$ cat src/rtl/imm_ext_seq.sv
// RV32I immediate extractor: instruction words are buffered in a small FIFO and
// decoded one at a time into a sign-extended immediate plus its format code.
module imm_ext_seq #(
    parameter int FIFO_DEPTH = 4
) (
    input  logic        clk,
    input  logic        rst_n,
    input  logic        instr_valid,
    input  logic [31:0] instr,
    output logic        instr_ready,
    output logic        imm_valid,
    input  logic        imm_ready,
    output logic [31:0] imm,
    output logic [2:0]  imm_type,
    output logic        illegal,
    output logic [15:0] ext_count
);

    localparam int              PTR_W   = $clog2(FIFO_DEPTH);
    localparam logic [PTR_W:0]  PTR_ONE = (PTR_W + 1)'(1);

    typedef enum logic [1:0] {
        IDLE   = 2'd0,
        DECODE = 2'd1,
        OUT    = 2'd2
    } state_e;

    typedef enum logic [2:0] {
        FMT_I    = 3'd0,
        FMT_S    = 3'd1,
        FMT_B    = 3'd2,
        FMT_U    = 3'd3,
        FMT_J    = 3'd4,
        FMT_NONE = 3'd7
    } fmt_e;

    state_e          state_q, state_d;
    logic [PTR_W:0]  wr_ptr_q, wr_ptr_d;
    logic [PTR_W:0]  rd_ptr_q, rd_ptr_d;
    logic [31:0]     mem_q [FIFO_DEPTH];
    logic [31:0]     instr_q, instr_d;
    logic [31:0]     imm_q, imm_d;
    fmt_e            imm_type_q, imm_type_d;
    logic            illegal_q, illegal_d;
    logic [15:0]     ext_count_q, ext_count_d;
    logic [31:0]     dec_imm;
    fmt_e            dec_fmt;
    logic            full, empty, push, pop;

    // The extra MSB on each pointer distinguishes full from empty when the indices match.
    assign empty       = (wr_ptr_q == rd_ptr_q);
    assign full        = (wr_ptr_q[PTR_W] != rd_ptr_q[PTR_W]) &&
                         (wr_ptr_q[PTR_W-1:0] == rd_ptr_q[PTR_W-1:0]);
    assign push        = instr_valid && !full;
    assign instr_ready = !full;

    assign wr_ptr_d = push ? wr_ptr_q + PTR_ONE : wr_ptr_q;
    assign rd_ptr_d = pop  ? rd_ptr_q + PTR_ONE : rd_ptr_q;

    // NOTE: the storage array is not reset; only the pointers decide which entries are live.
    always_ff @(posedge clk) begin
        if (push) begin
            mem_q[wr_ptr_q[PTR_W-1:0]] <= instr;
        end
    end

    // NOTE: every signal gets a default before the case so no latch is inferred.
    always_comb begin
        dec_imm = '0;
        dec_fmt = FMT_NONE;
        unique case (instr_q[6:0])
            7'b0010011, 7'b0000011, 7'b1100111: begin
                dec_fmt = FMT_I;
                dec_imm = {{20{instr_q[31]}}, instr_q[31:20]};
            end
            7'b0100011: begin
                dec_fmt = FMT_S;
                dec_imm = {{20{instr_q[31]}}, instr_q[31:25], instr_q[11:7]};
            end
            7'b1100011: begin
                dec_fmt = FMT_B;
                dec_imm = {{19{instr_q[31]}}, instr_q[31], instr_q[7],
                           instr_q[30:25], instr_q[11:8], 1'b0};
            end
            7'b0110111, 7'b0010111: begin
                dec_fmt = FMT_U;
                dec_imm = {instr_q[31:12], 12'b0};
            end
            7'b1101111: begin
                dec_fmt = FMT_J;
                dec_imm = {{11{instr_q[31]}}, instr_q[31], instr_q[19:12],
                           instr_q[20], instr_q[30:21], 1'b0};
            end
            default: ;
        endcase
    end

    always_comb begin
        state_d     = state_q;
        instr_d     = instr_q;
        imm_d       = imm_q;
        imm_type_d  = imm_type_q;
        illegal_d   = illegal_q;
        ext_count_d = ext_count_q;
        pop         = 1'b0;
        unique case (state_q)
            IDLE: begin
                if (!empty) begin
                    pop     = 1'b1;
                    instr_d = mem_q[rd_ptr_q[PTR_W-1:0]];
                    state_d = DECODE;
                end
            end
            DECODE: begin
                imm_d      = dec_imm;
                imm_type_d = dec_fmt;
                illegal_d  = (dec_fmt == FMT_NONE);
                state_d    = OUT;
            end
            OUT: begin
                // The result registers stay untouched here, so a stalled output holds steady.
                if (imm_ready) begin
                    ext_count_d = ext_count_q + 16'd1;
                    if (!empty) begin
                        pop     = 1'b1;
                        instr_d = mem_q[rd_ptr_q[PTR_W-1:0]];
                        state_d = DECODE;
                    end else begin
                        state_d = IDLE;
                    end
                end
            end
            default: state_d = IDLE;
        endcase
    end

    // NOTE: state registers use non-blocking assignments so all flops update together.
    always_ff @(posedge clk or negedge rst_n) begin
        if (!rst_n) begin
            state_q     <= IDLE;
            wr_ptr_q    <= '0;
            rd_ptr_q    <= '0;
            instr_q     <= '0;
            imm_q       <= '0;
            imm_type_q  <= FMT_NONE;
            illegal_q   <= 1'b0;
            ext_count_q <= '0;
        end else begin
            state_q     <= state_d;
            wr_ptr_q    <= wr_ptr_d;
            rd_ptr_q    <= rd_ptr_d;
            instr_q     <= instr_d;
            imm_q       <= imm_d;
            imm_type_q  <= imm_type_d;
            illegal_q   <= illegal_d;
            ext_count_q <= ext_count_d;
        end
    end

    assign imm_valid = (state_q == OUT);
    assign imm       = imm_q;
    assign imm_type  = imm_type_q;
    assign illegal   = illegal_q;
    assign ext_count = ext_count_q;

endmodule

$ cat config.mk
export PLATFORM = asap7
export DESIGN_NAME = imm_ext_seq
export DESIGN_NICKNAME = d
export VERILOG_FILES = /design/src/rtl/imm_ext_seq.sv
export SDC_FILE = /design/constraint.sdc
export NUM_CORES = 1
export LEC_CHECK = 0
export BUFFER_PORTS_ARGS = -buffer_cell BUFx2_ASAP7_75t_R
export CELL_PAD_IN_SITES_DETAIL_PLACEMENT = 1
export CELL_PAD_IN_SITES_GLOBAL_PLACEMENT = 1
export CORE_ASPECT_RATIO = 0.75
export CORE_MARGIN = 0.5
export CORE_UTILIZATION = 35
export CORNER = TC
export DETAILED_ROUTE_END_ITERATION = 6
export GPL_TIMING_DRIVEN = 1
export PLACE_DENSITY = 0.68
export SYNTH_ARGS = -nofsm -noshare
export SYNTH_HDL_FRONTEND = slang
export SYNTH_SLANG_ARGS = --single-unit
export TNS_END_PERCENT = 20
$ cat constraint.sdc
# times in ps, capacitances in fF
create_clock -name clk -period 370 [get_ports clk]
set_clock_uncertainty 5 [all_clocks]
set_input_delay 111 -clock clk [delete_from_list [all_inputs] [get_ports clk]]
set_output_delay 111 -clock clk [all_outputs]
set_load 0.5 [all_outputs]
==> reports/results.ini, run 1 <==
[yosys]
yosys_most_used_dff = DFFHQNx1
synth_area_um2 = 145
synthDistinctLibCells = 37
ys_ff_latch = 220
syn-instance-count = 1025
synth_area_leaders = DFFHQNx1 (26%), DFFASRHQNx1 (24%), NAND2x1 (8.0%)
synth_largest_area_cell = DFFHQNx1
synthTopCellsByCount = NAND2x1 (132), INVx1 (130), DFFHQNx1 (128), OA21x2 (108), DFFASRHQNx1 (92)
synth.most_common_cell = NAND2x1
synth.top_cell.area_share = 0.257
ys_seq_area_frac = 0.497
async_flop_share = 0.418
yosysWarnings = 1
avgSynthCellArea_um2 = 0.142

[min_path]
min_path_type = primary input to asynchronous set/reset pin

[placed_design]
port_buffers = 89
dp_hpwl_um = 1870
placedCellCount = 1288
gp_congestion = 0.534

[layout]
fillCellCount = 2378
final_layout_size_suffix_gt1_frac = 0.322
num_antenna_cells = 0
multi_input_area_um2 = 61.7
fin_cells = 1317
nNetsFinal = 1215
seq_area_um2 = 72.2
area_growth_syn_to_layout_pct = 11.9

[worst_setup_path]
cp_slowest_stage_delay_ps = 65
cp-end-kind = output pin
r2r_end = instr_q[3]
path_buf_inv = 2
startpoint_type = flip-flop
cp.arrival_ps = 241
critPathMaxFanout = 2
cp_cell_sequence = XOR2x2, AND3x1, INVx1, BUFx2
slowest_stage = DFFASRHQNx1
worstSetupPathType = flip-flop to output pin
cp.required_ps = 254
path_delay_family = flip-flops
rr_startpoint = rd_ptr_q[1]
r2r_slack_ps = 29
ff2ff_path_depth = 7

[grt]
use_m4 = 0.0185
m3_usage = 0.134
grt_usage = 0.0741
grt_pass1_wl_um = 4410
use_m2 = 0.199
grt_pass1_vias = 8340
busiest_layer = M2
grt_max_degree = 100
grt_overflow = 0

[pwr]
leakagePower_uw = 0.122
ir_drop_mv = 6.70
powerDensity_nw_per_um2 = 23200

[route]
route.antenna.remaining_nets = 0
drc = 0
firstDrtPassIters = 4
dr_total_vias = 9084
routed_wl_um = 2780
via_per_inst = 6.90
routedWlPerCell_um = 2.11
drt_iter0_drc = 186

[timing]
relSlewSlack = 0.415
setup_viol = 0
final_hold_viol_count = 0
drv_slew = 0
hold_ws_ps = 43.1
tightest_slew_ps = 187
period_needed_ps = 357
fmaxAchievable_mhz = 2800
fin_tns_setup_ps = 0
rsz0062_at_grt = no
finalCritPeriodShare = 0.966

[floorplanning]
start_util = 0.353
fp.dieW_um = 24.5
core-area_um2 = 411
io_pins = 90
rows = 65
die_area_um2 = 457
dieHeight_um = 18.6

[clock_tree]
insertion_delay_ps = 82
path_clk_slew_ps = 16
h-tree-depth = 1
cts_root_buf = BUFx8
clockBufferDepth = 3
cts-hold-fix-buffers = 0
cts_tree = built
cts_buffers = 14
cts.sinks = 220

[job]
timing.max_cap.violations = 0

[status]
outcome = finished clean

stage by stage:
step | setup WS [ps] | cell area, um^2 | total power (uW) | util
final | 12.6 | 163 | 3770 | 0.395
after global routing | 0.900 | 163 | 3920 | 0.395
after global placement | 21.1 | 157 | 3230 | 0.381
after CTS | 0.721 | 162 | 3790 | 0.395
after floorplan | 55.8 | 149 | 2990 | -
after detailed placement | 16.7 | 157 | 3250 | 0.381
per-layer routing:
metal  share of wire  wire (um)  vias to the layer above
M1                 -          -                     3579
M2              0.48       1340                     5148
M3              0.44       1210                      292
M4             0.059        163                       65
M5             0.023         64                        0
M6                 0          0                        0
M7                 0          0                        -
registers in the layout, indices dropped and copies added (netlist names):
name       cells
imm           32
ext_count     16
rd_ptr_q       3
wr_ptr_q       3
imm_type       3
illegal        1
mem_q        128
state_q        2
instr_q       32
layout make-up:
class	count	area share
clock inverters	3	0.00161
clock buffers	21	0.0320
well taps	130	0.0233
multi-input cells	606	0.380
repair buffers	113	0.0587
tie cells	92	0.0248
inverters	132	0.0357
flip-flops and latches	220	0.444
worst max-delay path by stage:
stage	from	end	slack, ps	cells past startpoint
final	rd_ptr_q[2]	instr_ready	13	4
after global routing	wr_ptr_q[2]	instr_ready	0.9	4
after CTS	rd_ptr_q[1]	instr_ready	0.7	4
after detailed placement	imm_ready	ext_count[15]	17	6
after global placement	imm_ready	ext_count[15]	21	6
after floorplan	imm_ready	ext_count[15]	56	6
worst register-to-register path, stage delays in order (launching register included):
cell and delay [ps]:
DFFASRHQNx1 68, BUFx3 28, BUFx24 33, NAND2x1 94, OA211x2 33, INVx1 8, OA211x2 37, AOI21x1 14
kinds of logic (layout without fill, tap and decap cells):
logic type | count (synthesis) | count (layout) | share of synthesized area
other cells | 1 | 92 | 0.000301
buf+inv | 198 | 269 | 0.0778
xor+xnor | 20 | 20 | 0.0223
compound gates | 317 | 317 | 0.236
simple gates | 269 | 269 | 0.166
flops | 220 | 220 | 0.497
layout by cell type, fill, tap and decap left out, types with 14 or more instances in the layout:
master	count
AND2x2	42
AO21x1	69
AO221x1	19
AOI21x1	33
BUFx2	89
BUFx3	14
DFFASRHQNx1	92
DFFHQNx1	128
INVx1	130
NAND2x1	132
NOR2x1	56
OA211x2	65
OA21x2	108
OR3x1	15
TIEHIx1	92
XNOR2x2	15
where the power goes:
group,switching (uW),total (uW),internal [uW]
Sequential,248,1520,1270
Combinational,814,1700,887
Clock,250,544,294
Total,1310,3770,2450
timing repair:
action / 4_1_cts / 5_1_grt
setup buffers: 4 / 1
cloned: 0 / 0
setup endpoints to repair: 1 / 1
pin swaps: 0 / 1
endpoints found under the hold margin: 0 / 0
gates resized for setup: 0 / 0
(Power assumes the default switching activity.)
==> run 2: changes to the inputs <==
--- a/config.mk
+++ b/config.mk
@@ -10,11 +10,11 @@
 export CELL_PAD_IN_SITES_GLOBAL_PLACEMENT = 1
 export CORE_ASPECT_RATIO = 0.75
 export CORE_MARGIN = 0.5
-export CORE_UTILIZATION = 35
+export CORE_UTILIZATION = 49
 export CORNER = TC
 export DETAILED_ROUTE_END_ITERATION = 6
 export GPL_TIMING_DRIVEN = 1
-export PLACE_DENSITY = 0.68
+export PLACE_DENSITY = 0.87
 export SYNTH_ARGS = -nofsm -noshare
 export SYNTH_HDL_FRONTEND = slang
 export SYNTH_SLANG_ARGS = --single-unit
==> run 2 against run 1 <==
The run now ends with negative setup slack unresolved. Clock power down 7.0%. Core utilization up 16 points. Cell count about the same. First-iteration DRC count up 9.1%. Final area down 0.37%. Flip-flop and latch count unchanged. Combinational power about the same. Critical path depth unchanged. Count of clock-buffer cells in the layout up 15. Power down 0.91%. Wire length down 2.6%. Critical path type unchanged. Largest cell class unchanged.
==> reports/results.ini, run 2 (synthesized netlist as in run 1, its figures left out) <==
[status]
outcome = finished, violations left
violations = negative setup slack

[job]
timing.max_cap.violations = 0  ; unchanged

[clock_tree]
cts_tree = built
cts_root_buf = BUFx4
h-tree-depth = 1  ; unchanged
cts.sinks = 220  ; unchanged
cts_buffers = 26  ; +12
insertion_delay_ps = 98  ; +17 ps
path_clk_slew_ps = 16  ; about the same
clockBufferDepth = 3  ; unchanged
cts-hold-fix-buffers = 0  ; unchanged

[floorplanning]
rows = 55  ; -15%
core-area_um2 = 294  ; -28%
die_area_um2 = 332  ; -27%
start_util = 0.494  ; +0.140
fp.dieW_um = 20.9  ; -15%
dieHeight_um = 15.9  ; -15%
io_pins = 90  ; unchanged

[grt]
use_m4 = 0.0251  ; +0.00662
busiest_layer = M2
grt_pass1_wl_um = 4350  ; -1.3%
grt_max_degree = 100  ; unchanged
grt_usage = 0.0999  ; +0.0258
grt_overflow = 0  ; unchanged
use_m2 = 0.270  ; +0.0708
grt_pass1_vias = 8640  ; +3.6%
m3_usage = 0.182  ; +0.0482

[timing]
tightest_slew_ps = 156  ; -31.2 ps
drv_slew = 0  ; unchanged
final_hold_viol_count = 0  ; unchanged
finalCritPeriodShare = 1.02  ; +0.0510
rsz0062_at_grt = yes
period_needed_ps = 376  ; +18.9 ps
fmaxAchievable_mhz = 2660  ; -5.0%
setup_viol = 1  ; +1
relSlewSlack = 0.512  ; +0.0974
fin_ws_ps = -6.21  ; -18.9 ps

[route]
drt_iter0_drc = 203  ; +9.1%
via_per_inst = 7.09  ; +2.8%
firstDrtPassIters = 5  ; +1
drc = 0  ; unchanged
routed_wl_um = 2710  ; -2.6%
routedWlPerCell_um = 2.05  ; -2.6%
dr_total_vias = 9343  ; +2.9%
route.antenna.remaining_nets = 0  ; unchanged

[worst_setup_path]
path_delay_family = flip-flops
cp_cell_sequence = XOR2x2, AND3x1, INVx1, BUFx3
critPathMaxFanout = 2  ; unchanged
cp-end-kind = output pin
cp.required_ps = 254  ; about the same
cp_slowest_stage_delay_ps = 66  ; about the same
worstSetupPathType = flip-flop to output pin
cp.arrival_ps = 260  ; +19 ps
slowest_stage = DFFASRHQNx1
path_buf_inv = 2  ; unchanged
startpoint_type = flip-flop

[pwr]
leakagePower_uw = 0.121  ; -1.1%
ir_drop_mv = 6.34  ; -5.3%
powerDensity_nw_per_um2 = 23100  ; -0.55%

[layout]
final_cell_mix = INVx1 (137), NAND2x1 (132), DFFHQNx1 (128)
nNetsFinal = 1228  ; +1.1%
area_growth_syn_to_layout_pct = 11.5
largest_reg_flops = 128  ; unchanged
final_area_um2 = 162  ; -0.37%
final_common_cell = INVx1
final_layout_size_suffix_gt1_frac = 0.328  ; +0.00599
num_antenna_cells = 0  ; unchanged

[placed_design]
gp_congestion = 0.556  ; +3.9%
place_ws_ps = 28.1  ; +11.4 ps
dp_hpwl_um = 1840  ; -1.5%
place_area_um2 = 156  ; -0.56%
port_buffers = 89  ; unchanged

[min_path]
min_path_type = primary input to asynchronous set/reset pin

## run 2: changes by cell type in the layout (fill, tap and decap cells not counted), sizes merged
cell,delta
BUF,+16
INV,+5
## run 2: layout make-up
type	count	area, um^2
fillers	1989	132
flip-flops and latches	220	72.2
multi-input cells	606	61.7
repair buffers	114	9.35
inverters	132	5.80
clock buffers	36	5.23
tie cells	92	4.02
well taps	110	3.21
clock inverters	8	0.408
## run 2: repair_timing
| item | 4_1_cts | 5_1_grt |
|---|---|---|
| endpoints found under the setup margin | 1 | 1 |
| gates resized for setup | 1 | 0 |
| setup buffers | 5 | 1 |
| pin swaps | 2 | 0 |
## run 2: final timing paths
check	end	depth (start not counted)	from	slack, ps
setup reg to reg	rd_ptr_q[2]	8	wr_ptr_q[2]	44
hold reg to reg	instr_q[31]	1	instr_q[31]	52
hold / removal	ext_count[12]	1	rst_n	15
max in group asynchronous	state_q[0]	2	rst_n	219
setup / recovery	instr_ready	4	wr_ptr_q[2]	-6
min in group clk	mem_q[0][2]	2	instr[2]	34
## run 2: where the power goes
group | total (uW) | internal [uW] | switching, uW
logic | 1700 | 882 | 814
clock network | 506 | 265 | 241
registers | 1530 | 1270 | 257
total | 3730 | 2420 | 1310
## run 2: per-stage QoR
stage / cells / hold WS, ps / total power, uW / setup TNS [ps] / util
floorplan: 1116 / 50.2 / 2990 / 0 / -
global placement: 1268 / 52.8 / 3190 / 0 / 0.529
detailed placement: 1268 / 52.9 / 3230 / 0 / 0.529
CTS: 1317 / 22.6 / 3740 / -6.66 / 0.550
global route: 1318 / 11.9 / 3880 / -17.2 / 0.550
finish: 1318 / 14.7 / 3730 / -6.21 / 0.550
## run 2: layer usage
layer  up-vias  wire [um]
M7           -          0
M6           0          0
M5           0         57
M4          67        266
M3         472       1190
M2        5192       1190
M1        3612          -
==> run 3: changes to the inputs <==
==> config.mk (replaced) <==
export PLATFORM = asap7
export DESIGN_NAME = imm_ext_seq
export DESIGN_NICKNAME = d
export VERILOG_FILES = /design/src/rtl/imm_ext_seq.sv
export SDC_FILE = /design/constraint.sdc
export NUM_CORES = 1
export LEC_CHECK = 0
export CELL_PAD_IN_SITES_DETAIL_PLACEMENT = 1
export CELL_PAD_IN_SITES_GLOBAL_PLACEMENT = 1
export CORE_ASPECT_RATIO = 0.75
export CORE_MARGIN = 0.5
export CORE_UTILIZATION = 51
export CORNER = TC
export DETAILED_ROUTE_END_ITERATION = 6
export DONT_BUFFER_PORTS = 1
export GPL_TIMING_DRIVEN = 1
export PLACE_DENSITY = 0.86
export SYNTH_ARGS = -nofsm -noshare
export SYNTH_HDL_FRONTEND = slang
export SYNTH_SLANG_ARGS = --single-unit
export TNS_END_PERCENT = 20
==> run 3 against run 2 <==
The flow now finishes without violations. Sequential share of layout area is 2.0 points higher. Count of clock-buffer cells in the layout up 4. Wire length is 0.67% lower. Final area down 4.3%. First-iteration DRC count grew 35%. Sequential power hardly changed. Non-clock buffer count down 93. Largest power group unchanged.
==> reports/results.ini, run 3 (synthesized netlist as in run 1, its figures left out) <==
[grt]
grt_max_degree = 93  ; -7.0%
grt_pass1_vias = 8113  ; -6.1%
grt_usage = 0.102  ; +0.00258
grt_overflow = 0  ; unchanged
grt_pass1_wl_um = 4260  ; -2.0%

[min_path]
min_path_type = primary input to flip-flop

[timing]
setup_viol = 0  ; -1
drv_slew = 0  ; unchanged
relSlewSlack = 0.498  ; -0.0139
period_needed_ps = 365  ; -11.1 ps
fin_ws_ps = 4.88  ; +11.1 ps
finalCritPeriodShare = 0.987  ; -0.0300
fmaxAchievable_mhz = 2740  ; +3.0%
final_hold_viol_count = 0  ; unchanged
rsz0062_at_grt = yes
tightest_slew_ps = 161  ; +4.46 ps

[worst_setup_path]
worstSetupPathType = flip-flop to output pin
cp_cell_sequence = XOR2x2, AND3x1, INVx1
startpoint_type = flip-flop
path_buf_inv = 1  ; -1
cp.required_ps = 254  ; about the same
path_delay_family = flip-flops
cp.arrival_ps = 249  ; -11 ps
cp-end-kind = output pin
critPathMaxFanout = 3  ; +1
slowest_stage = DFFASRHQNx1
cp_slowest_stage_delay_ps = 70  ; +4 ps

[layout]
final_layout_size_suffix_gt1_frac = 0.275  ; -0.0524
nNetsFinal = 1134  ; -7.7%
final_common_cell = NAND2x1
final_cell_mix = NAND2x1 (132), INVx1 (130), DFFHQNx1 (128)
fillCellCount = 1841  ; -7.4%
num_antenna_cells = 0  ; unchanged
area_growth_syn_to_layout_pct = 6.67
largest_reg_flops = 128  ; unchanged

[placed_design]
place_ws_ps = 41.4  ; +13.3 ps
dp_hpwl_um = 1820  ; -1.2%
port_buffers = 0  ; -100%
gp_congestion = 0.574  ; +3.3%

[route]
route.antenna.remaining_nets = 0  ; unchanged
drc = 0  ; unchanged
firstDrtPassIters = 3  ; -2
routedWlPerCell_um = 2.21  ; +7.6%
drt_iter0_drc = 275  ; +35%
routed_wl_um = 2690  ; -0.67%
via_per_inst = 7.37  ; +4.0%
dr_total_vias = 8971  ; -4.0%

[pwr]
p_sw_frac = 0.352  ; +0.000811
ir_drop_mv = 7.55  ; +19%
leakagePower_uw = 0.112  ; -6.8%
comb_power_share = 0.438  ; -0.016
power_frac_clock = 0.142  ; +0.006
internal_power_uw = 2360  ; -2.5%
p_total_uw = 3650  ; -2.3%
power.switching_uw = 1280  ; -2.1%
p_seq_frac = 0.420  ; +0.010
powerDensity_nw_per_um2 = 23500  ; +2.1%

[floorplanning]
die_area_um2 = 320  ; -3.7%
dieHeight_um = 15.6  ; -1.9%
rows = 53  ; -3.6%
fp.dieW_um = 20.5  ; -1.9%
core-area_um2 = 278  ; -5.5%
io_pins = 90  ; unchanged
start_util = 0.522  ; +0.0286

[clock_tree]
path_clk_slew_ps = 17  ; about the same
cts.sinks = 220  ; unchanged
clockBufferDepth = 3  ; unchanged
cts_root_buf = BUFx4
cts_buffers = 25  ; -3.8%
cts_tree = built
h-tree-depth = 1  ; unchanged
insertion_delay_ps = 97  ; about the same

[job]
timing.max_cap.violations = 0  ; unchanged

[status]
outcome = finished clean

[run 3: layer usage]
layer  up-vias  global-route usage  wire length [um]
M2        5009               0.280              1170
M4          75              0.0346               332
M7           -                   0                 0
M6           0                   0                 0
M1        3422                   -                 -
M3         465               0.175              1100
M5           0              0.0208                81
[run 3: area by class of cell]
cell class	count	area, um^2	area share
Tie cell	92	4.02	0.0260
Multi-Input combinational cell	606	61.7	0.398
Tap cell	106	3.09	0.0200
Timing Repair Buffer	21	2.39	0.0154
Clock buffer	40	5.72	0.0369
Inverter	132	5.80	0.0375
Sequential cell	220	72.2	0.466
[run 3: timing repair]
item	4_1_cts	5_1_grt
setup buffers	3	1
hold buffers	1	0
endpoints found under the setup margin	1	1
endpoints found under the hold margin	92	0
[run 3: worst paths after layout]
path | from | endpoint | slack (ps) | cells after the start
hold / removal | instr[5] | mem_q[0][5] | 14 | 1
setup reg to reg | rd_ptr_q[1] | mem_q[3][14] | 27 | 6
hold reg to reg | imm[31] | imm[31] | 54 | 1
setup / recovery | rd_ptr_q[2] | instr_ready | 5 | 3
min in group asynchronous | rst_n | instr_q[2] | 23 | 1
max in group asynchronous | rst_n | imm_type[2] | 257 | 1
[run 3: through the flow]
stage          utilization  cells  hold WS, ps  TNS (ps)  cell area [um^2]
3_5_place_dp         0.534   1172         53.6         0               149
4_1_cts              0.557   1216         11.4         0               155
2_1_floorplan            -   1116         50.2         0               149
3_3_place_gp         0.534   1172         52.5         0               149
6_report             0.557   1217         14.2         0               155
5_1_grt              0.557   1217         6.61     -5.20               155
[run 3: power groups by stage]
| stage | registers, uW | clock network (uW) | logic, uW |
|---|---|---|---|
| floorplan | 1510 | 0 | 1480 |
| global placement | 1550 | 0 | 1550 |
| detailed placement | 1560 | 0 | 1570 |
| CTS | 1530 | 521 | 1600 |
| global route | 1550 | 545 | 1680 |
| finish | 1530 | 518 | 1600 |
